This design was run with modified .lib files in place of the original ASAP7 PDK's. Gate delays, capacitances and power were changed (see the excerpt below), so these are not the results of the original ASAP7. The PDK's .lef, .gds and wire RC files are unchanged.

<file path="config.mk">
export PLATFORM = asap7
export DESIGN_NAME = vga_sync_rx
export DESIGN_NICKNAME = d
export VERILOG_FILES = /design/src/rtl/vga_sync_rx.sv
export SDC_FILE = /design/constraint.sdc
export NUM_CORES = 1
export LEC_CHECK = 0
export ABC_AREA = 0
export BUFFER_PORTS_ARGS = -buffer_cell BUFx2_ASAP7_75t_R
export CAP_MARGIN = 20
export CORE_MARGIN = 1
export CORE_UTILIZATION = 40
export CORNER = TC
export CTS_CLUSTER_DIAMETER = 15
export DETAILED_ROUTE_END_ITERATION = 8
export GPL_ROUTABILITY_DRIVEN = 0
export GPL_TIMING_DRIVEN = 0
export HOLD_SLACK_MARGIN = 6.0
export PLACE_DENSITY_LB_ADDON = 0.08
export SETUP_SLACK_MARGIN = 20.0
export SYNTH_ARGS = -nofsm -noshare
export SYNTH_HDL_FRONTEND = slang
export SYNTH_SLANG_ARGS = --single-unit
export TC_NLDM_LIB_FILES = /design/modified/asap7sc7p5t_AO_RVT_TT_nldm_211120.lib /design/modified/asap7sc7p5t_INVBUF_RVT_TT_nldm_220122.lib /design/modified/asap7sc7p5t_OA_RVT_TT_nldm_211120.lib /design/modified/asap7sc7p5t_SIMPLE_RVT_TT_nldm_211120.lib /design/modified/asap7sc7p5t_SEQ_RVT_TT_nldm_220123.lib
</file>
<file path="constraint.sdc">
# times in ps, capacitances in fF
create_clock -name clk -period 595 [get_ports clk]
set_clock_uncertainty 20 [all_clocks]
set_input_delay 89.25 -clock clk [delete_from_list [all_inputs] [get_ports clk]]
set_output_delay 89.25 -clock clk [all_outputs]
set_load 2 [all_outputs]
</file>
<file path="src/rtl/vga_sync_rx.sv">
// VGA sync receiver: recovers pixel coordinates from active-low hsync/vsync,
// measures line/frame lengths and locks once the timing matches the parameters.
module vga_sync_rx #(
   parameter int unsigned H_PW        = 96,
   parameter int unsigned H_BP        = 48,
   parameter int unsigned H_DISP      = 640,
   parameter int unsigned H_FP        = 16,
   parameter int unsigned V_PW        = 2,
   parameter int unsigned V_BP        = 33,
   parameter int unsigned V_DISP      = 480,
   parameter int unsigned V_FP        = 10,
   parameter int unsigned LOCK_FRAMES = 2
) (
   input  logic        clk,
   input  logic        rst_n,
   input  logic        pix_en,
   input  logic        hsync,
   input  logic        vsync,
   output logic [10:0] x,
   output logic [10:0] y,
   output logic        active,
   output logic        locked,
   output logic [10:0] h_total,
   output logic [10:0] v_total
);

   localparam logic [10:0] H_S    = 11'(H_PW + H_BP + H_DISP + H_FP);
   localparam logic [10:0] V_S    = 11'(V_PW + V_BP + V_DISP + V_FP);
   localparam logic [10:0] H_OFF  = 11'(H_PW + H_BP);
   localparam logic [10:0] V_OFF  = 11'(V_PW + V_BP);
   localparam logic [10:0] H_ACT  = 11'(H_DISP);
   localparam logic [10:0] V_ACT  = 11'(V_DISP);
   localparam logic [10:0] H_PW_W = 11'(H_PW);
   localparam logic [3:0]  LOCK_N = 4'(LOCK_FRAMES);
   localparam logic [10:0] C_MAX  = '1;

   typedef enum logic [1:0] {SEARCH, TRACK, LOCKED} state_t;

   state_t      state;
   logic        hs_q;
   logic        vs_line;
   logic [10:0] h_cnt;
   logic [10:0] v_cnt;
   logic [10:0] hpw;
   logic [3:0]  good;
   logic        frame_ok;

   logic        hs_fall, vs_fall, line_ok, frame_len_ok, in_disp, overflow;
   logic [10:0] h_inc, v_inc, h_cnt_nx, v_cnt_nx, hpw_nx, x_nx, y_nx;

   always_comb begin
      hs_fall      = hs_q & ~hsync;
      vs_fall      = hs_fall & ~vsync & vs_line;
      h_inc        = (h_cnt == C_MAX) ? C_MAX : h_cnt + 11'd1;
      v_inc        = (v_cnt == C_MAX) ? C_MAX : v_cnt + 11'd1;
      line_ok      = (h_cnt + 11'd1 == H_S) && (hpw == H_PW_W);
      frame_len_ok = (v_cnt + 11'd1 == V_S);
      h_cnt_nx     = hs_fall ? '0 : h_inc;
      v_cnt_nx     = vs_fall ? '0 : (hs_fall ? v_inc : v_cnt);
      // the falling sample itself is the first pulse sample of the new line
      hpw_nx       = hs_fall ? 11'd1 : ((!hsync && hpw != C_MAX) ? hpw + 11'd1 : hpw);
      x_nx         = h_cnt_nx - H_OFF;
      y_nx         = v_cnt_nx - V_OFF;
      in_disp      = (x_nx < H_ACT) && (y_nx < V_ACT);
      overflow     = (h_cnt_nx == C_MAX) || (v_cnt_nx == C_MAX);
   end

   always_ff @(posedge clk) begin
      if (!rst_n) begin
         state    <= SEARCH;
         hs_q     <= 1'b1;
         vs_line  <= 1'b1;
         h_cnt    <= '0;
         v_cnt    <= '0;
         hpw      <= '0;
         good     <= '0;
         frame_ok <= 1'b0;
         x        <= '0;
         y        <= '0;
         active   <= 1'b0;
         locked   <= 1'b0;
         h_total  <= '0;
         v_total  <= '0;
      end else if (pix_en) begin
         hs_q  <= hsync;
         h_cnt <= h_cnt_nx;
         v_cnt <= v_cnt_nx;
         hpw   <= hpw_nx;
         x     <= x_nx;
         y     <= y_nx;
         if (hs_fall) begin
            vs_line <= vsync;
            h_total <= h_cnt + 11'd1;
         end
         if (vs_fall) v_total <= v_cnt + 11'd1;
         if (vs_fall)                 frame_ok <= 1'b1;
         else if (hs_fall && !line_ok) frame_ok <= 1'b0;

         // locked/active are registered from the next state so they line up with x/y
         if (overflow) begin
            state  <= SEARCH;
            good   <= '0;
            locked <= 1'b0;
            active <= 1'b0;
         end else begin
            case (state)
               SEARCH: begin
                  locked <= 1'b0;
                  active <= 1'b0;
                  if (vs_fall) begin
                     state <= TRACK;
                     good  <= '0;
                  end
               end
               TRACK: begin
                  locked <= 1'b0;
                  active <= 1'b0;
                  if (vs_fall) begin
                     if (frame_ok && line_ok && frame_len_ok) begin
                        good <= good + 4'd1;
                        if (good + 4'd1 == LOCK_N) begin
                           state  <= LOCKED;
                           locked <= 1'b1;
                           active <= in_disp;
                        end
                     end else begin
                        good <= '0;
                     end
                  end
               end
               LOCKED: begin
                  if ((hs_fall && !line_ok) || (vs_fall && !frame_len_ok)) begin
                     state  <= TRACK;
                     good   <= '0;
                     locked <= 1'b0;
                     active <= 1'b0;
                  end else begin
                     locked <= 1'b1;
                     active <= in_disp;
                  end
               end
               default: begin
                  state  <= SEARCH;
                  good   <= '0;
                  locked <= 1'b0;
                  active <= 1'b0;
               end
            endcase
         end
      end
   end

endmodule
</file>
<file path="asap7_excerpts/config.mk">
# Excerpt of asap7/config.mk
# The design's config.mk overrides what is set with ?=.
export DONT_USE_CELLS          = *x1p*_ASAP7* *xp*_ASAP7*
export DONT_USE_CELLS          += SDF* ICG*
export PLACE_DENSITY ?= 0.60
export MIN_ROUTING_LAYER       ?= M2
export MIN_CLK_ROUTING_LAYER   ?= M4
export MAX_ROUTING_LAYER       ?= M7
</file>
<file path="asap7_excerpts/tech.lef">
# Excerpt of asap7/lef/asap7_tech_1x_201209.lef
LAYER M2
  TYPE ROUTING ;
  DIRECTION HORIZONTAL ;
  WIDTH 0.018 ;
  PITCH 0.045 0.036 ;
END M2
LAYER M3
  TYPE ROUTING ;
  DIRECTION VERTICAL ;
  PITCH 0.036 ;
  WIDTH 0.018 ;
END M3
LAYER M4
  TYPE ROUTING ;
  DIRECTION HORIZONTAL ;
  PITCH 0.048 ;
  WIDTH 0.024 ;
END M4
LAYER M5
  TYPE ROUTING ;
  DIRECTION VERTICAL ;
  PITCH 0.048 ;
  WIDTH 0.024 ;
END M5
LAYER M6
  TYPE ROUTING ;
  DIRECTION HORIZONTAL ;
  PITCH 0.064 ;
  WIDTH 0.032 ;
END M6
LAYER M7
  TYPE ROUTING ;
  DIRECTION VERTICAL ;
  PITCH 0.064 ;
  WIDTH 0.032 ;
  TYPE ROUTING ;
  DIRECTION VERTICAL ;
END M7
# Excerpt of asap7/lef/asap7sc7p5t_28_R_1x_220121a.lef
SITE asap7sc7p5t
  CLASS CORE ;
  SIZE 0.054 BY 0.270 ;
END asap7sc7p5t
</file>
<file path="asap7_excerpts/setRC.tcl">
# Excerpt of asap7/setRC.tcl
# Resistance in kohm and capacitance in fF, per um of wire. Final timing uses extracted values instead.
set_layer_rc -layer M2 -resistance 4.62311E-02 -capacitance 1.84542E-01
set_layer_rc -layer M3 -resistance 3.63251E-02 -capacitance 1.53955E-01
set_layer_rc -layer M4 -resistance 2.03083E-02 -capacitance 1.89434E-01
set_layer_rc -layer M5 -resistance 1.93005E-02 -capacitance 1.71593E-01
set_layer_rc -layer M6 -resistance 1.18619E-02 -capacitance 1.76146E-01
set_layer_rc -layer M7 -resistance 1.25311E-02 -capacitance 1.47030E-01
set_wire_rc -signal -resistance 3.23151E-02 -capacitance 1.73323E-01
set_wire_rc -clock -resistance 5.13971E-02 -capacitance 1.44549E-01
</file>
<file path="asap7_excerpts/modified/cells.lib">
/* modified .lib (not the original values) */
/* An excerpt, not the whole library; the values are the modified ones that the flow read. Cells:
   for some kinds of gate, the type with the most total area after synthesis (run 1). Some cells of
   the worst setup path after synthesis (run 1) are included. Delay tables are given for some arcs
   of that path, cut to the rows and columns near its slews and loads. Of an arc's conditions, only
   those that set its delay on the path are kept. Further tables are examples, with their first few
   index points only. Units and nominal conditions, the same in each file, are given once. Other
   cells, attributes and tables are omitted. */
/* /design/modified/asap7sc7p5t_AO_RVT_TT_nldm_211120.lib (modified) */
library (asap7sc7p5t_AO_RVT_TT_nldm_211120) {
  delay_model : table_lookup;
  capacitive_load_unit (1,ff);
  leakage_power_unit : "1pW";
  time_unit : "1ps";
  voltage_unit : "1V";
  nom_voltage : 0.7;
  lu_table_template (delay_template_7x7_x1) {
    variable_1 : input_net_transition;
    variable_2 : total_output_net_capacitance;
  }
  cell (AO21x1_ASAP7_75t_R) {
    area : 0.08748;
    leakage_power () {
      value : 245.093;
    }
    pin (Y) {
      direction : output;
      function : "(A1 * A2) + (B)";
      max_capacitance : 46.08;
    }
    pin (A1) {
      direction : input;
      capacitance : 0.428139;
    }
    pin (A2) {
      direction : input;
      capacitance : 0.438915;
    }
    pin (B) {
      direction : input;
      capacitance : 0.439467;
    }
  }
  cell (AO32x1_ASAP7_75t_R) {
    area : 0.11664;
    pin (Y) {
      direction : output;
      function : "(A1 * A2 * A3) + (B1 * B2)";
      max_capacitance : 46.08;
      timing () {
        related_pin : "B1";
        timing_sense : positive_unate;
        timing_type : combinational;
        when : "(A1 * A2 * !A3 * B2)";
        cell_rise (delay_template_7x7_x1) {
          index_1 ("10, 20, 40");
          index_2 ("0.72, 1.44");
          values ( \
            "31.9607, 37.1448", \
            "36.0156, 41.155", \
            "43.3307, 48.5723" \
          );
        }
      }
    }
    pin (A1) {
      direction : input;
      capacitance : 0.386847;
    }
    pin (A2) {
      direction : input;
      capacitance : 0.320991;
    }
    pin (A3) {
      direction : input;
      capacitance : 0.358302;
    }
    pin (B1) {
      direction : input;
      capacitance : 0.341149;
    }
    pin (B2) {
      direction : input;
      capacitance : 0.308872;
    }
  }
}
/* /design/modified/asap7sc7p5t_INVBUF_RVT_TT_nldm_220122.lib (modified) */
library (asap7sc7p5t_INVBUF_RVT_TT_nldm_211120) {
  lu_table_template (delay_template_7x7_x1) {
    variable_1 : input_net_transition;
    variable_2 : total_output_net_capacitance;
  }
  power_lut_template (power_template_7x7_x1) {
    variable_1 : input_transition_time;
    variable_2 : total_output_net_capacitance;
  }
  cell (BUFx2_ASAP7_75t_R) {
    area : 0.0729;
    leakage_power () {
      value : 234.653;
    }
    pin (Y) {
      direction : output;
      function : "A";
      max_capacitance : 92.16;
      internal_power () {
        related_pin : "A";
        rise_power (power_template_7x7_x1) {
          index_1 ("5, 10");
          index_2 ("1.44, 2.88, 5.76");
          values ( \
            "0.15989, 0.167536, 0.17444", \
            "0.156536, 0.163547, 0.171367" \
          );
        }
      }
    }
    pin (A) {
      direction : input;
      capacitance : 0.448794;
    }
  }
  cell (BUFx3_ASAP7_75t_R) {
    area : 0.08748;
    pin (Y) {
      direction : output;
      function : "A";
      max_capacitance : 92.16;
      timing () {
        related_pin : "A";
        timing_sense : positive_unate;
        timing_type : combinational;
        cell_fall (delay_template_7x7_x1) {
          index_1 ("5, 10, 20");
          index_2 ("2.88, 5.76");
          values ( \
            "25.2814, 30.318", \
            "27.559, 32.5936", \
            "32.4768, 37.4836" \
          );
        }
      }
    }
    pin (A) {
      direction : input;
      capacitance : 0.528856;
    }
  }
  cell (BUFx6f_ASAP7_75t_R) {
    area : 0.1458;
    pin (Y) {
      direction : output;
      function : "A";
      max_capacitance : 184.32;
      timing () {
        related_pin : "A";
        timing_sense : positive_unate;
        timing_type : combinational;
        cell_fall (delay_template_7x7_x1) {
          index_1 ("10, 20, 40, 80");
          index_2 ("2.88, 5.76");
          values ( \
            "23.699, 26.7145", \
            "28.4889, 31.4617", \
            "36.5468, 39.6671", \
            "47.6752, 51.0718" \
          );
        }
      }
    }
    pin (A) {
      direction : input;
      capacitance : 1.01041;
    }
  }
  cell (INVx1_ASAP7_75t_R) {
    area : 0.04374;
    leakage_power () {
      value : 61.9021;
    }
    pin (Y) {
      direction : output;
      function : "!A";
      max_capacitance : 46.08;
      timing () {
        related_pin : "A";
        timing_sense : negative_unate;
        timing_type : combinational;
        cell_rise (delay_template_7x7_x1) {
          index_1 ("5, 10");
          index_2 ("0.72, 1.44");
          values ( \
            "9.4628, 13.4825", \
            "11.9181, 15.9138" \
          );
        }
      }
    }
    pin (A) {
      direction : input;
      capacitance : 0.43395;
    }
  }
}
/* /design/modified/asap7sc7p5t_OA_RVT_TT_nldm_211120.lib (modified) */
library (asap7sc7p5t_OA_RVT_TT_nldm_211120) {
  lu_table_template (delay_template_7x7_x1) {
    variable_1 : input_net_transition;
    variable_2 : total_output_net_capacitance;
  }
  power_lut_template (power_template_7x7_x1) {
    variable_1 : input_transition_time;
    variable_2 : total_output_net_capacitance;
  }
  cell (OA211x2_ASAP7_75t_R) {
    area : 0.11664;
    leakage_power () {
      value : 274.112;
    }
    pin (Y) {
      direction : output;
      function : "(A1 * B * C) + (A2 * B * C)";
      max_capacitance : 92.16;
      timing () {
        related_pin : "C";
        timing_sense : positive_unate;
        timing_type : combinational;
        when : "(A1 * A2 * B)";
        cell_fall (delay_template_7x7_x1) {
          index_1 ("5, 10, 20, 40");
          index_2 ("1.44, 2.88");
          values ( \
            "38.486, 42.7031", \
            "40.1938, 44.4355", \
            "43.7882, 48.0252", \
            "51.765, 55.9958" \
          );
        }
      }
      internal_power () {
        related_pin : "C";
        when : "(!A1 * A2 * B)";
        rise_power (power_template_7x7_x1) {
          index_1 ("5, 10, 20");
          index_2 ("1.44, 2.88");
          values ( \
            "0.155083, 0.160177", \
            "0.153459, 0.158668", \
            "0.152302, 0.157111" \
          );
        }
      }
    }
    pin (A1) {
      direction : input;
      capacitance : 0.361188;
    }
    pin (A2) {
      direction : input;
      capacitance : 0.382512;
    }
    pin (B) {
      direction : input;
      capacitance : 0.291421;
    }
    pin (C) {
      direction : input;
      capacitance : 0.299296;
    }
  }
}
/* /design/modified/asap7sc7p5t_SIMPLE_RVT_TT_nldm_211120.lib (modified) */
library (asap7sc7p5t_SIMPLE_RVT_TT_nldm_211120) {
  lu_table_template (delay_template_7x7_x1) {
    variable_1 : input_net_transition;
    variable_2 : total_output_net_capacitance;
  }
  cell (AND2x2_ASAP7_75t_R) {
    area : 0.08748;
    leakage_power () {
      value : 275.606;
    }
    pin (Y) {
      direction : output;
      function : "(A * B)";
      max_capacitance : 92.16;
    }
    pin (A) {
      direction : input;
      capacitance : 0.391494;
    }
    pin (B) {
      direction : input;
      capacitance : 0.426321;
    }
  }
  cell (AND5x1_ASAP7_75t_R) {
    area : 0.11664;
    pin (Y) {
      direction : output;
      function : "(A * B * C * D * E)";
      max_capacitance : 368.64;
      timing () {
        related_pin : "D";
        timing_sense : positive_unate;
        timing_type : combinational;
        cell_rise (delay_template_7x7_x1) {
          index_1 ("10, 20");
          index_2 ("5.76, 11.52, 23.04");
          values ( \
            "66.7524, 92.4006, 142.17", \
            "68.7165, 94.3765, 144.142" \
          );
        }
      }
    }
    pin (A) {
      direction : input;
      capacitance : 0.417518;
    }
    pin (B) {
      direction : input;
      capacitance : 0.378806;
    }
    pin (C) {
      direction : input;
      capacitance : 0.378055;
    }
    pin (D) {
      direction : input;
      capacitance : 0.37922;
    }
    pin (E) {
      direction : input;
      capacitance : 0.409069;
    }
  }
  cell (NAND2x1_ASAP7_75t_R) {
    area : 0.08748;
    leakage_power () {
      value : 221.702;
    }
    pin (Y) {
      direction : output;
      function : "(!A) + (!B)";
      max_capacitance : 46.08;
      timing () {
        related_pin : "A";
        timing_sense : negative_unate;
        timing_type : combinational;
        cell_rise (delay_template_7x7_x1) {
          index_1 ("5, 10");
          index_2 ("0.72, 1.44, 2.88");
          values ( \
            "11.9337, 15.3425, 21.9912", \
            "13.9064, 17.4271, 24.0536" \
          );
        }
      }
    }
    pin (A) {
      direction : input;
      capacitance : 0.663423;
    }
    pin (B) {
      direction : input;
      capacitance : 0.663522;
    }
  }
  cell (NOR2x1_ASAP7_75t_R) {
    area : 0.08748;
    leakage_power () {
      value : 191.206;
    }
    pin (Y) {
      direction : output;
      function : "(!A * !B)";
      max_capacitance : 46.08;
      timing () {
        related_pin : "A";
        timing_sense : negative_unate;
        timing_type : combinational;
        cell_rise (delay_template_7x7_x1) {
          index_1 ("5, 10, 20");
          index_2 ("0.72, 1.44");
          values ( \
            "11.3953, 14.84", \
            "13.2414, 16.7134", \
            "16.1725, 20.0359" \
          );
        }
      }
    }
    pin (A) {
      direction : input;
      capacitance : 0.700952;
    }
    pin (B) {
      direction : input;
      capacitance : 0.712026;
    }
  }
  cell (OR2x2_ASAP7_75t_R) {
    area : 0.08748;
    pin (Y) {
      direction : output;
      function : "(A) + (B)";
      max_capacitance : 92.16;
      timing () {
        related_pin : "A";
        timing_sense : positive_unate;
        timing_type : combinational;
        cell_fall (delay_template_7x7_x1) {
          index_1 ("10, 20, 40");
          index_2 ("1.44, 2.88, 5.76");
          values ( \
            "30.0931, 34.2698, 41.2117", \
            "33.2687, 37.4479, 44.3853", \
            "38.9386, 43.1531, 50.1668" \
          );
        }
      }
    }
    pin (A) {
      direction : input;
      capacitance : 0.364836;
    }
    pin (B) {
      direction : input;
      capacitance : 0.37495;
    }
  }
  cell (OR3x1_ASAP7_75t_R) {
    area : 0.08748;
    leakage_power () {
      value : 194.609;
    }
    pin (Y) {
      direction : output;
      function : "(A) + (B) + (C)";
      max_capacitance : 46.08;
    }
    pin (A) {
      direction : input;
      capacitance : 0.425886;
    }
    pin (B) {
      direction : input;
      capacitance : 0.398205;
    }
    pin (C) {
      direction : input;
      capacitance : 0.398411;
    }
  }
  cell (XNOR2x2_ASAP7_75t_R) {
    area : 0.16038;
    leakage_power () {
      value : 546.4;
    }
    pin (Y) {
      direction : output;
      function : "(A * B) + (!A * !B)";
      max_capacitance : 92.16;
      timing () {
        related_pin : "A";
        timing_sense : positive_unate;
        timing_type : combinational;
        when : "B";
        cell_rise (delay_template_7x7_x1) {
          index_1 ("5, 10");
          index_2 ("1.44, 2.88");
          values ( \
            "24.5785, 28.7265", \
            "25.8744, 30.0219" \
          );
        }
      }
    }
    pin (A) {
      direction : input;
      capacitance : 0.622499;
    }
    pin (B) {
      direction : input;
      capacitance : 0.601823;
    }
  }
}
/* /design/modified/asap7sc7p5t_SEQ_RVT_TT_nldm_220123.lib (modified) */
library (asap7sc7p5t_SEQ_RVT_TT_nldm_220123) {
  lu_table_template (delay_template_7x7) {
    variable_1 : input_net_transition;
    variable_2 : total_output_net_capacitance;
  }
  power_lut_template (passive_power_template_7x1) {
    variable_1 : input_transition_time;
  }
  cell (DFFHQNx1_ASAP7_75t_R) {
    area : 0.2916;
    leakage_power () {
      value : 581.235;
    }
    pin (QN) {
      direction : output;
      function : "IQN";
      max_capacitance : 46.08;
      timing () {
        related_pin : "CLK";
        timing_sense : non_unate;
        timing_type : rising_edge;
        cell_fall (delay_template_7x7) {
          index_1 ("5, 10");
          index_2 ("0.72, 1.44");
          values ( \
            "44.0346, 49.1102", \
            "45.7212, 50.7955" \
          );
        }
      }
    }
    pin (CLK) {
      direction : input;
      capacitance : 0.436757;
      internal_power () {
        when : "(!D * !QN)";
        fall_power (passive_power_template_7x1) {
          index_1 ("5, 10");
          values ( \
            "0.516453, 0.513365" \
          );
        }
      }
    }
    pin (D) {
      direction : input;
      capacitance : 0.514116;
    }
    ff (IQN,IQNN) {
      clocked_on : "CLK";
      next_state : "!D";
    }
  }
}
</file>
Results with the modified .lib:
Word-level counts from Yosys, hierarchy flattened
Index checks and enable logic that the tools add are counted.
{ "word_totals": {"ff_bits": 88, "input_bits": 5, "elab_cells": 98} }
{ "op_classes": {"add_sub_neg": 6, "order_cmp": 2, "n_eq_ne": 16, "mux": 34, "n_bitwise": 5, "reduce_logical": 21} }
{ "ops": {"columns": ["cell", "count"], "rows": [
  ["11-bit two-way mux", 7],
  ["11-bit equality test, second input constant", 4],
  ["11-bit by 1-bit adder with 11-bit output, second input constant", 3],
  ["11-bit by 10-bit equality test with 1-bit output, second input constant", 2],
  ["4-bit two-way mux", 5],
  ["3-bit != test, second input constant", 5],
  ["1-bit two-way mux", 12],
  ["2-bit two-way mux", 6],
  ["4-bit one-hot mux with 3 select lines", 1],
  ["11-bit by 7-bit equality test with 1-bit output, second input constant", 1],
  ["11-bit by 10-bit < comparator with 1-bit output, second input constant", 1],
  ["11-bit by 9-bit < comparator with 1-bit output, second input constant", 1],
  ["11-bit != test, second input constant", 1],
  ["11-bit by 6-bit subtractor with 11-bit output, second input constant", 1],
  ["11-bit by 8-bit subtractor with 11-bit output, second input constant", 1],
  ["2-bit AND reduction", 4],
  ["1-bit logical AND", 7],
  ["2-bit one-hot mux with 3 select lines", 1],
  ["6-bit AND reduction", 1],
  ["4-bit by 1-bit adder with 4-bit output, second input constant", 1],
  ["4-bit by 2-bit equality test with 1-bit output, second input constant", 1],
  ["1-bit one-hot mux with 2 select lines", 2],
  ["4-bit AND reduction", 1],
  ["2-bit nonzero test", 2],
  ["other kinds (7)", 13]
]} }

Longest topological paths before layout
Gate-level depths: netlist (run 1).
{ "depth": {"depth_word": 13, "ltp_mapped": 14, "depth_no_buf": 9} }

Worst setup path before layout (run 1)
OpenSTA, ideal clock, no wires.
{ "synth_timing": {"kind": "register to register", "start": "register x[0] (netlist name)", "end": "register active", "setup_ps": 18.3, "t_arrival_ps": 525.6, "required_time_ps": 556.7, "slack_ps": 31.1, "stages_incl_launch_ff": 15, "n_path_buf": 5, "synth_period_minus_slack_ps": 563.9, "path_cell_list": "DFFHQNx1 -> BUFx6f -> OR5x1 -> BUFx3 -> OR4x1 -> OR2x2 -> BUFx6f -> OA211x2 -> OR2x2 -> BUFx2 -> OAI21x1 -> AO22x1 -> AND5x1 -> AO32x1 -> BUFx2"} }
{ "synth_lines": {"columns": ["item", "line", "text"], "rows": [
  ["end signal: assignment", "124", "active <= in_disp;"],
  ["end signal: assignment", "139", "active <= in_disp;"],
  ["end: declaration", "21", "output logic active,"]
]} }

The excerpt's cells in the synthesized netlist (run 1)
{ "synth_cell_usage": {"columns": ["cell", "count", "area_um2"], "rows": [
  ["DFFHQNx1", 84, 24.494],
  ["BUFx2", 86, 6.269],
  ["OA211x2", 52, 6.065],
  ["NAND2x1", 57, 4.986],
  ["INVx1", 78, 3.412],
  ["AO21x1", 37, 3.237],
  ["AND2x2", 34, 2.974],
  ["XNOR2x2", 16, 2.566],
  ["OR3x1", 24, 2.100],
  ["NOR2x1", 18, 1.575],
  ["OR2x2", 17, 1.487],
  ["BUFx6f", 3, 0.437],
  ["AND5x1", 3, 0.350],
  ["AO32x1", 3, 0.350],
  ["BUFx3", 2, 0.175],
  ["other types (17)", 127, 14.536],
  ["all cells", 641, 75.014]
]} }

Slew, load and delay along the worst setup path after synthesis (run 1)
OpenSTA, ideal clock, no wires.
{ "synth_path_start": {"kind": "register to register", "launch_clock_arrival_ps": 0.0} }
{ "synth_arcs": {"columns": ["cell", "arc", "edge_in_out", "input_transition_ps", "fanout", "load_cap_fF", "arc_delay_ps"], "rows": [
  ["DFFHQNx1", "CLK->QN", "rise->fall", 0.0, 1, 1.01, 44.4],
  ["BUFx6f", "A->Y", "fall->fall", 20.6, 9, 4.14, 30.0],
  ["OR5x1", "B->Y", "fall->fall", 12.8, 1, 0.53, 49.7],
  ["BUFx3", "A->Y", "fall->fall", 18.1, 8, 4.15, 33.7],
  ["OR4x1", "D->Y", "fall->fall", 18.9, 6, 2.92, 61.2],
  ["OR2x2", "A->Y", "fall->fall", 35.5, 1, 1.01, 36.4],
  ["BUFx6f", "A->Y", "fall->fall", 12.6, 10, 5.15, 27.3],
  ["OA211x2", "C->Y", "fall->fall", 14.2, 4, 1.92, 43.1],
  ["OR2x2", "A->Y", "fall->fall", 17.9, 1, 0.45, 29.7],
  ["BUFx2", "A->Y", "fall->fall", 10.1, 5, 3.36, 32.3],
  ["OAI21x1", "B->Y", "fall->rise", 21.3, 1, 0.31, 9.3],
  ["AO22x1", "B1->Y", "rise->rise", 17.4, 1, 0.38, 28.2],
  ["AND5x1", "D->Y", "rise->rise", 12.9, 1, 0.34, 43.2],
  ["AO32x1", "B1->Y", "rise->rise", 15.1, 1, 0.45, 32.1],
  ["BUFx2", "A->Y", "rise->rise", 15.3, 1, 0.51, 24.8]
]} }
{ "synth_capture": {"t_arrival_ps": 525.6, "required_time_ps": 556.7, "slack_ps": 31.1} }

Results with the modified .lib:
==> results.yml, run 1 <==
die:
  die_w_um: 15.7
  io_pins: 51
  core-area_sq_um: 184
  die_y_um: 15.7
  fp-row-count: 50
  dieArea_sq_um: 246
  initial_core_util_pct: 40.7
synth:
  yosysWarnings: 1
  ys_seq_area_share_pct: 32.7
  yosysTopAreaCell: "DFFHQNx1"
  synth_most_common_cell: "BUFx2"
  synthTopCellsByCount: "BUFx2, DFFHQNx1, INVx1"
  syn_area_sq_um: 75.0
  synth_cell_type_count: 32
  synth-seq-cells: 84
  synthTopCellsByArea: "DFFHQNx1, BUFx2, OA211x2"
  synth_area_per_cell_sq_um: 0.117
  ys.flop_type: "DFFHQNx1"
  syn_inst: 641
  async_flop_share_pct: 0
  syn_nets: 646
  synth_top_area_share_pct: 32.7
cells_and_area:
  final_cell_count_no_fill: 819
  syn2layout_area_growth_pct: 12.3
  utilization_pct: 45.7
  nets: 719
  drive_above_1_share_pct: 45.3
  diodes: 0
place:
  dpl.cell_count: 791
  post-dp-hpwl_um: 1290
  io_buffers: 50
timing:
  setup_viol: 0
  post-route-period-util_pct: 94.9
  fin_crit_ps: 564
  worstMarginPinSlew_ps: 93.0
  fmax_ghz: 1.77
  rsz0062_at_grt: "no"
  relSlewSlack_pct: 70.9
  hold_viol_final: 0
  finalMaxSlewViolations: 0
power_and_ir_drop:
  switching_share_pct: 29.6
  p_comb_share_pct: 22.7
  p_seq_share_pct: 50.6
  p_per_area_nw_per_um2: 3820
  p_int_mw: 0.226
  switchingPower_mw: 0.0954
  p_leak_nw: 160
  p_total_mw: 0.322
  p_clk_share_pct: 26.6
  ir_drop_uv: 1030
global_routing:
  grt_pass1_wl_um: 2700
  grt_max_degree: 14
  overflow: 0
  first_global_vias: 5111
  grt_usage_pct: 8.74
cts:
  cts_tree: "done"
  clockBufferDepth: 2
  clkSinkCount: 84
  cts_made_buffers: 9
  h-tree-depth: 3
  insertion_delay_ps: 88
  clockRootBuffer: "BUFx4"
  path_clk_slew_ps: 34
setup_path:
  crit_type: "flip-flop to flip-flop"
  crit_arrival_ps: 632
  worstPathMaxFanout: 8
  crit_required_ps: 663
  cp-end-kind: "flip-flop"
  setup.worst_path.start_class: "flip-flop"
route:
  wl_um: 1760
  route.detailed.wl_per_inst_um: 2.15
  drt_iter0_markers: 139
  ant_nets: 0
  firstDrtPassIters: 4
  num_vias: 5675
  drc: 0
  vias_per_cell: 6.93
flow_run:
  maxCapViolCount: 0
min_path:
  hold_path.class: "input pin to flip-flop"
outcome:
  status: "finished clean"
-- power by group through the flow --
stage,Sequential [mW],Clock (mW),Combinational (mW)
after floorplan,0.169,0,0.0578
after global placement,0.169,0,0.0722
after detailed placement,0.170,0,0.0723
after CTS,0.163,0.0886,0.0727
after global routing,0.163,0.0935,0.0773
final,0.163,0.0858,0.0731
-- worst paths after layout --
kind	cells past startpoint	end	slack, ps	start
min reg2reg	1	hpw[10]$_SDFFE_PN0P_	38	hpw[10]$_SDFFE_PN0P_
min	4	hs_q$_SDFFE_PN1P_	37	hsync
max reg2reg	13	good[1]$_SDFFE_PN0P_	31	x[0]$_SDFFE_PN0P_
max	13	good[1]$_SDFFE_PN0P_	31	x[0]$_SDFFE_PN0P_
-- stage by stage --
stage | worst slack, ps | hold WS, ps | TNS (ps) | area [sq um]
5_1_grt | 19.5 | 34.5 | 0 | 84.2
6_report | 30.5 | 37.4 | 0 | 84.2
2_1_floorplan | 31.1 | 33.6 | 0 | 75.0
3_5_place_dp | -3.40 | 38.3 | -3.40 | 81.6
3_3_place_gp | -2.68 | 37.4 | -2.68 | 81.6
4_1_cts | 21.4 | 33.5 | 0 | 83.3
-- sequential cells by signal, indices dropped and copies added, names as in the netlist --
name      count
v_total      11
vs_line       1
h_total      11
x            11
good          4
frame_ok      1
state         2
hpw          11
v_cnt        11
locked        1
active        1
hs_q          1
h_cnt         7
y            11
-- cell usage in the layout, fill, tap and decap left out, types with 2 or more instances in the layout --
| cell type | count |
|---|---|
| AND4x1 | 13 |
| INVx3 | 2 |
| AOI211x1 | 3 |
| AND3x1 | 24 |
| AO21x1 | 37 |
| OAI21x1 | 11 |
| OA31x2 | 2 |
| BUFx2 | 136 |
| NAND2x1 | 57 |
| AO22x1 | 4 |
| AOI22x1 | 3 |
| XOR2x2 | 7 |
| OA22x2 | 2 |
| AND5x1 | 3 |
| INVx5 | 2 |
| OA21x2 | 29 |
| BUFx3 | 12 |
| INVx1 | 80 |
| OA211x2 | 52 |
| AO32x1 | 3 |
| OR4x1 | 10 |
| BUFx4 | 9 |
| XNOR2x2 | 16 |
| OR5x1 | 7 |
| OR3x1 | 24 |
| BUFx6f | 5 |
| AOI21x1 | 6 |
| AND2x2 | 34 |
| OR2x2 | 17 |
| NOR2x1 | 18 |
| NOR3x1 | 3 |
| DFFHQNx1 | 84 |
-- layout make-up --
class	count	area [sq um]
Multi-Input combinational cell	388	40.2
Fill cell	1023	100
Clock inverter	6	0.437
Inverter	78	3.41
Sequential cell	84	24.5
Clock buffer	10	1.04
Timing Repair Buffer	62	4.69
Tap cell	100	2.92
Buffer	91	7.00
-- what timing repair did --
action	4_1_cts	5_1_grt
setup endpoints to repair	4	2
setup buffers	2	10
hold buffers	0	0
pin swaps	2	1
gates resized for setup	1	1
gates cloned	0	0
-- cells by family (layout without fill, tap and decap cells) --
group                  count (synthesis)  after routing  synth area share [%]
AND/OR/NAND/NOR                      211            211                  25.8
buffers and inverters                169            247                  13.7
AO/OA/AOI/OAI                        154            154                  22.9
flip-flops                            84             84                  32.7
XOR/XNOR                              23             23                  4.92
-- per-layer routing --
layer  global-route usage (%)  vias up  routed length, um
M7                          0        -                  0
M6                          0        0                  0
M5                       1.92        2                 35
M4                       2.05       42                118
M3                       17.9      252                875
M2                       20.3     3118                727
M1                          -     2261                  -
-- critical path: stages, from the launching register on --
cell and delay, ps:
DFFHQNx1 55, BUFx6f 28, OR5x1 53, BUFx6f 31, OR5x1 61, XNOR2x2 38
OA21x2 25, OR5x1 59, OA31x2 38, AO21x1 33, BUFx6f 29, OA21x2 29
OA211x2 41, BUFx6f 23
Note: power is estimated with default switching activity, not from simulation.
==> inputs of run 2 (changes only) <==
==> constraint.sdc (replaced) <==
# times in ps, capacitances in fF
create_clock -name clk -period 595 [get_ports clk]
set_clock_uncertainty 20 [all_clocks]
set_input_delay 0 -clock clk [delete_from_list [all_inputs] [get_ports clk]]
set_output_delay 0 -clock clk [all_outputs]
set_load 2 [all_outputs]
Results with the modified .lib:
==> results.yml, run 2 (synthesized netlist as in run 1, its figures left out) <==
timing:
  finalMaxSlewViolations: 0
  post-route-period-util_pct: 95.0
  fmax_ghz: 1.77
  worstMarginPinSlew_ps: 92.4
  rsz0062_at_grt: "no"
  relSlewSlack_pct: 71.1
  fin_crit_ps: 565
  hold_viol_final: 0
  setup_viol: 0
setup_path:
  cp-end-kind: "flip-flop"
  worstPathMaxFanout: 8
  crit_top_cell: "BUFx6f"
  critPathMaxStageDelay_ps: 61
  crit_slowest_cell: "OR5x1"
  setup.worst_path.start_class: "flip-flop"
  cp_cell_sequence: "BUFx6f, OR5x1, BUFx6f, OR5x1, XNOR2x2, OA21x2, OR5x1, OA31x2, AO21x1, BUFx6f, OA21x2, OA211x2, BUFx6f"
  crit_arrival_ps: 633
  crit_type: "flip-flop to flip-flop"
  crit_required_ps: 663
  rr_worst_depth: 13
cells_and_area:
  final_common_cell: "BUFx2"
  diodes: 0
  final_cell_mix: "BUFx2, DFFHQNx1, INVx1"
  syn2layout_area_growth_pct: 13.4
  drive_above_1_share_pct: 46.2
  utilization_pct: 46.1
  fin_area_sq_um: 85.1
  nets: 731
  final_cell_count_no_fill: 831
power_and_ir_drop:
  switching_share_pct: 29.6
  p_comb_share_pct: 23.0
  p_total_mw: 0.323
  p_per_area_nw_per_um2: 3800
  ir_drop_uv: 1020
  switchingPower_mw: 0.0957
  p_leak_nw: 161
  p_clk_share_pct: 26.5
  p_int_mw: 0.227
  p_seq_share_pct: 50.4
global_routing:
  overflow: 0
  grt_usage_pct: 8.82
  grt_max_degree: 14
  first_global_vias: 5170
  grt_pass1_wl_um: 2720
cts:
  path_clk_slew_ps: 33
  clockRootBuffer: "BUFx4"
  clkSinkCount: 84
  insertion_delay_ps: 88
  clockBufferDepth: 2
  h-tree-depth: 3
  cts_made_buffers: 9
  cts_tree: "done"
place:
  post-dp-hpwl_um: 1290
  dpl-instance-area_sq_um: 81.6
  io_buffers: 50
  dpl.cell_count: 791
flow_run:
  maxCapViolCount: 0
die:
  die_w_um: 15.7
  core-area_sq_um: 184
  fp-row-count: 50
  dieArea_sq_um: 246
  die_y_um: 15.7
  io_pins: 51
  initial_core_util_pct: 40.7
route:
  drt_iter0_markers: 131
  top_layer_used: "M6"
  num_vias: 5716
  route.detailed.wl_per_inst_um: 2.13
  vias_per_cell: 6.88
  wl_um: 1770
  drc: 0
  firstDrtPassIters: 4
  wl_m4_um: 122
  wl_m2_um: 725
  ant_nets: 0
  routed-wl-m3_um: 891
min_path:
  hold_path.class: "input pin to flip-flop"
  hold_path_depth: 7
outcome:
  status: "finished clean"
run 2: cell types whose count changed in the layout (fill, tap and decap cells not counted):
cell   before  now
BUFx2     136  148
run 2: stage by stage:
stage	setup slack [ps]	TNS (ps)	hold WS, ps
floorplan	31.1	0	6.59
global placement	-2.68	-2.68	37.4
detailed placement	-3.40	-3.40	38.3
CTS	21.4	0	7.81
global route	19.5	0	11.7
finish	29.6	0	13.4
run 2: cell type report:
type / instances / area [sq um]
Buffer: 91 / 7.00
Multi-Input combinational cell: 388 / 40.2
Sequential cell: 84 / 24.5
Fill cell: 1029 / 99.3
Clock inverter: 6 / 0.437
Inverter: 78 / 3.41
Clock buffer: 10 / 1.04
Timing Repair Buffer: 74 / 5.57
Tap cell: 100 / 2.92
run 2: routing by layer:
layer	track usage, %	vias up
M2	20.5	3135
M6	0	0
M5	1.88	2
M1	-	2285
M3	18.1	254
M4	2.07	40
M7	0	-
run 2: power by group through the flow:
stage / Sequential [mW] / Clock [mW] / Combinational (mW)
CTS: 0.163 / 0.0886 / 0.0740
global route: 0.163 / 0.0935 / 0.0786
floorplan: 0.169 / 0 / 0.0578
finish: 0.163 / 0.0857 / 0.0744
global placement: 0.169 / 0 / 0.0722
detailed placement: 0.170 / 0 / 0.0723
run 2: what timing repair did:
item,4_1_cts,5_1_grt
setup buffers,2,10
pin swaps,2,1
resized for setup,1,1
endpoints found under the setup margin,4,2
endpoints found under the hold margin,38,0
hold buffers,12,0
run 2: worst max-delay path, delay by kind of cell (launching register included):
| family | cells | cell delay [ps] |
|---|---|---|
| simple gates | 3 | 173 |
| compound gates | 5 | 167 |
| buf+inv | 4 | 111 |
| flops | 1 | 55 |
| xor+xnor | 1 | 38 |
run 2: path summary, 6_finish.rpt:
path                   startpoint              endpoint  slack (ps)
min reg2reg  hpw[10]$_SDFFE_PN0P_  hpw[10]$_SDFFE_PN0P_          38
max reg2reg     x[0]$_SDFFE_PN0P_  good[1]$_SDFFE_PN0P_          30
min                         hsync   hpw[0]$_SDFFE_PN0P_          13
max             x[0]$_SDFFE_PN0P_  good[1]$_SDFFE_PN0P_          30
==> inputs of run 3 (changes only) <==
- ABC_AREA: 0 -> 1
Results with the modified .lib:
==> results.yml, run 3 <==
outcome:
  status: "finished clean"
synth:
  synth_most_common_cell: "INVx1"
  yosysTopAreaCell: "DFFHQNx1"
  yosysWarnings: 1
  ys_seq_area_share_pct: 31.0
  synth_compound_area_share_pct: 23.1
  synth-seq-cells: 84
  yosys.area_share.simple_pct: 26.8
  synth_comb_area_leader: "simple AND/OR/NAND/NOR gates"
  synth_xor_area_share_pct: 5.48
  synth-adder-area-share_pct: 0
  synth_area_per_cell_sq_um: 0.115
  syn_nets: 691
  ys.flop_type: "DFFHQNx1"
  syn_inst: 686
  synth_top_area_share_pct: 31.0
  syn_area_sq_um: 79.0
  synthTopCellsByArea: "DFFHQNx1, INVx1, NOR2x1"
  async_flop_share_pct: 0
  synth_cell_type_count: 33
  synthTopCellsByCount: "INVx1, DFFHQNx1, NOR2x1"
timing:
  fin_crit_ps: 521
  relSlewSlack_pct: 71.4
  timing.hold.ws_ps: 10.6
  rsz0062_at_grt: "no"
  finalMaxSlewViolations: 0
  setup_tns_ps: 0
  fmax_ghz: 1.92
  setup_viol: 0
  post-route-period-util_pct: 87.5
  hold_viol_final: 0
  worstMarginPinSlew_ps: 91.5
flow_run:
  maxCapViolCount: 0
setup_path:
  setup.worst_path.start_class: "flip-flop"
  reg2reg_from: "x[0]$_SDFFE_PN0P_"
  worstPathMaxFanout: 10
  crit_required_ps: 651
  crit_arrival_ps: 577
  cp-startpoint: "x[0]$_SDFFE_PN0P_"
  rr_worst_depth: 16
  cp-end-kind: "flip-flop"
  r2r_setup_slack_ps: 74
  crit_type: "flip-flop to flip-flop"
cells_and_area:
  drive_above_1_share_pct: 33.0
  syn2layout_area_growth_pct: 12.3
  nets: 766
  diodes: 0
  fin_area_sq_um: 88.6
  final_common_cell: "INVx1"
  final_cell_mix: "INVx1, BUFx2, DFFHQNx1"
  final_cell_count_no_fill: 868
route:
  firstDrtPassIters: 2
  drc: 0
  route.detailed.wl_per_inst_um: 1.96
  vias_per_cell: 6.39
  drt_iter0_markers: 70
  wl_um: 1700
  ant_nets: 0
  num_vias: 5545
power_and_ir_drop:
  switching_share_pct: 32.5
  switchingPower_mw: 0.108
  p_clk_share_pct: 27.9
  p_seq_share_pct: 49.4
  ir_drop_uv: 942
  p_per_area_nw_per_um2: 3750
  p_int_mw: 0.224
  p_comb_share_pct: 22.7
  p_leak_nw: 154
die:
  dieArea_sq_um: 258
  die_w_um: 16.1
  fp-row-count: 51
  core-area_sq_um: 193
  die_y_um: 16.1
  io_pins: 51
  initial_core_util_pct: 41.0
cts:
  post-cts-setup-buffers: 0
  insertion_delay_ps: 90
  path_clk_slew_ps: 38
  clockBufferDepth: 2
  clkSinkCount: 84
  clockRootBuffer: "BUFx4"
  cts_tree: "done"
  h-tree-depth: 3
  cts_made_buffers: 9
global_routing:
  overflow: 0
  grt_pass1_wl_um: 2690
  first_global_vias: 5293
  grt_usage_pct: 8.17
  grt_max_degree: 16
place:
  post-dp-hpwl_um: 1310
  dpl.cell_count: 837
  io_buffers: 49
  dpl-instance-area_sq_um: 85.5
min_path:
  hold_path_depth: 6
  hold_path_startpoint: "vsync"
  hold_path.class: "input pin to flip-flop"
==> run 3: timing repair <==
item                       4_1_cts  5_1_grt
hold buffers                    15        0
gates resized for setup          0        0
hold endpoints to repair        41        0
setup endpoints to repair        0        0
==> run 3: metrics by stage <==
stage	setup WS (ps)	utilization [%]	power [mW]
floorplan	147	-	0.230
global placement	100	44.4	0.245
detailed placement	98.3	44.4	0.245
CTS	75.9	46.0	0.334
global route	46.0	46.0	0.344
finish	74.4	46.0	0.332
==> run 3: final cells by class <==
type | count | area, sq um
buffer | 61 | 4.53
clock buffer | 9 | 0.919
clock inverter | 7 | 1.12
fill | 1068 | 104
inverter | 139 | 6.21
multi-input combinational | 402 | 43.7
sequential | 84 | 24.5
tap | 102 | 2.97
timing repair buffer | 64 | 4.67
==> run 3: cells by family (layout without fill, tap and decap cells) <==
| kind of cell | Yosys count | count (layout) |
|---|---|---|
| DFF | 84 | 84 |
| buffers and inverters | 200 | 280 |
| and+or+nand+nor | 205 | 205 |
| AOI/OAI and AO/OA | 170 | 170 |
| xor gates and xnor gates | 27 | 27 |
==> run 3: worst paths after layout <==
path                                   to
hold / removal      v_cnt[8]$_SDFFE_PN0P_
setup reg to reg    state[1]$_SDFFE_PN0P_
hold reg to reg   h_total[5]$_SDFFE_PN0P_
setup / recovery    state[1]$_SDFFE_PN0P_
==> run 3: per-layer routing <==
layer	global-route usage [%]	vias up	wire length, um
M7	0	-	0
M6	0	0	0
M5	1.77	0	31
M4	2.01	33	111
M3	16.3	192	821
M2	19.5	3049	738
M1	-	2271	-
==> run 3: worst max-delay path, cell delays in order (launching register included) <==
cell and delay, ps:
DFFHQNx1 76, NOR2x2 35, NAND2x2 26, NOR2x2 22, NAND3x2 26, NOR2x2 33, OAI21x1 32, INVx2 15
NAND2x1 17, NOR2x1 19, NAND2x2 25, NAND2x2 16, OAI21x1 48, OAI21x1 18, BUFx2 31, AOI21x1 15
BUFx2 27
==> run 3: power groups by stage <==
stage          Clock (mW)  Combinational, mW  Sequential (mW)
6_report           0.0927             0.0753            0.164
5_1_grt            0.0992             0.0804            0.165
4_1_cts            0.0939             0.0762            0.164
3_5_place_dp            0             0.0743            0.171
3_3_place_gp            0             0.0737            0.171
2_1_floorplan           0             0.0598            0.170
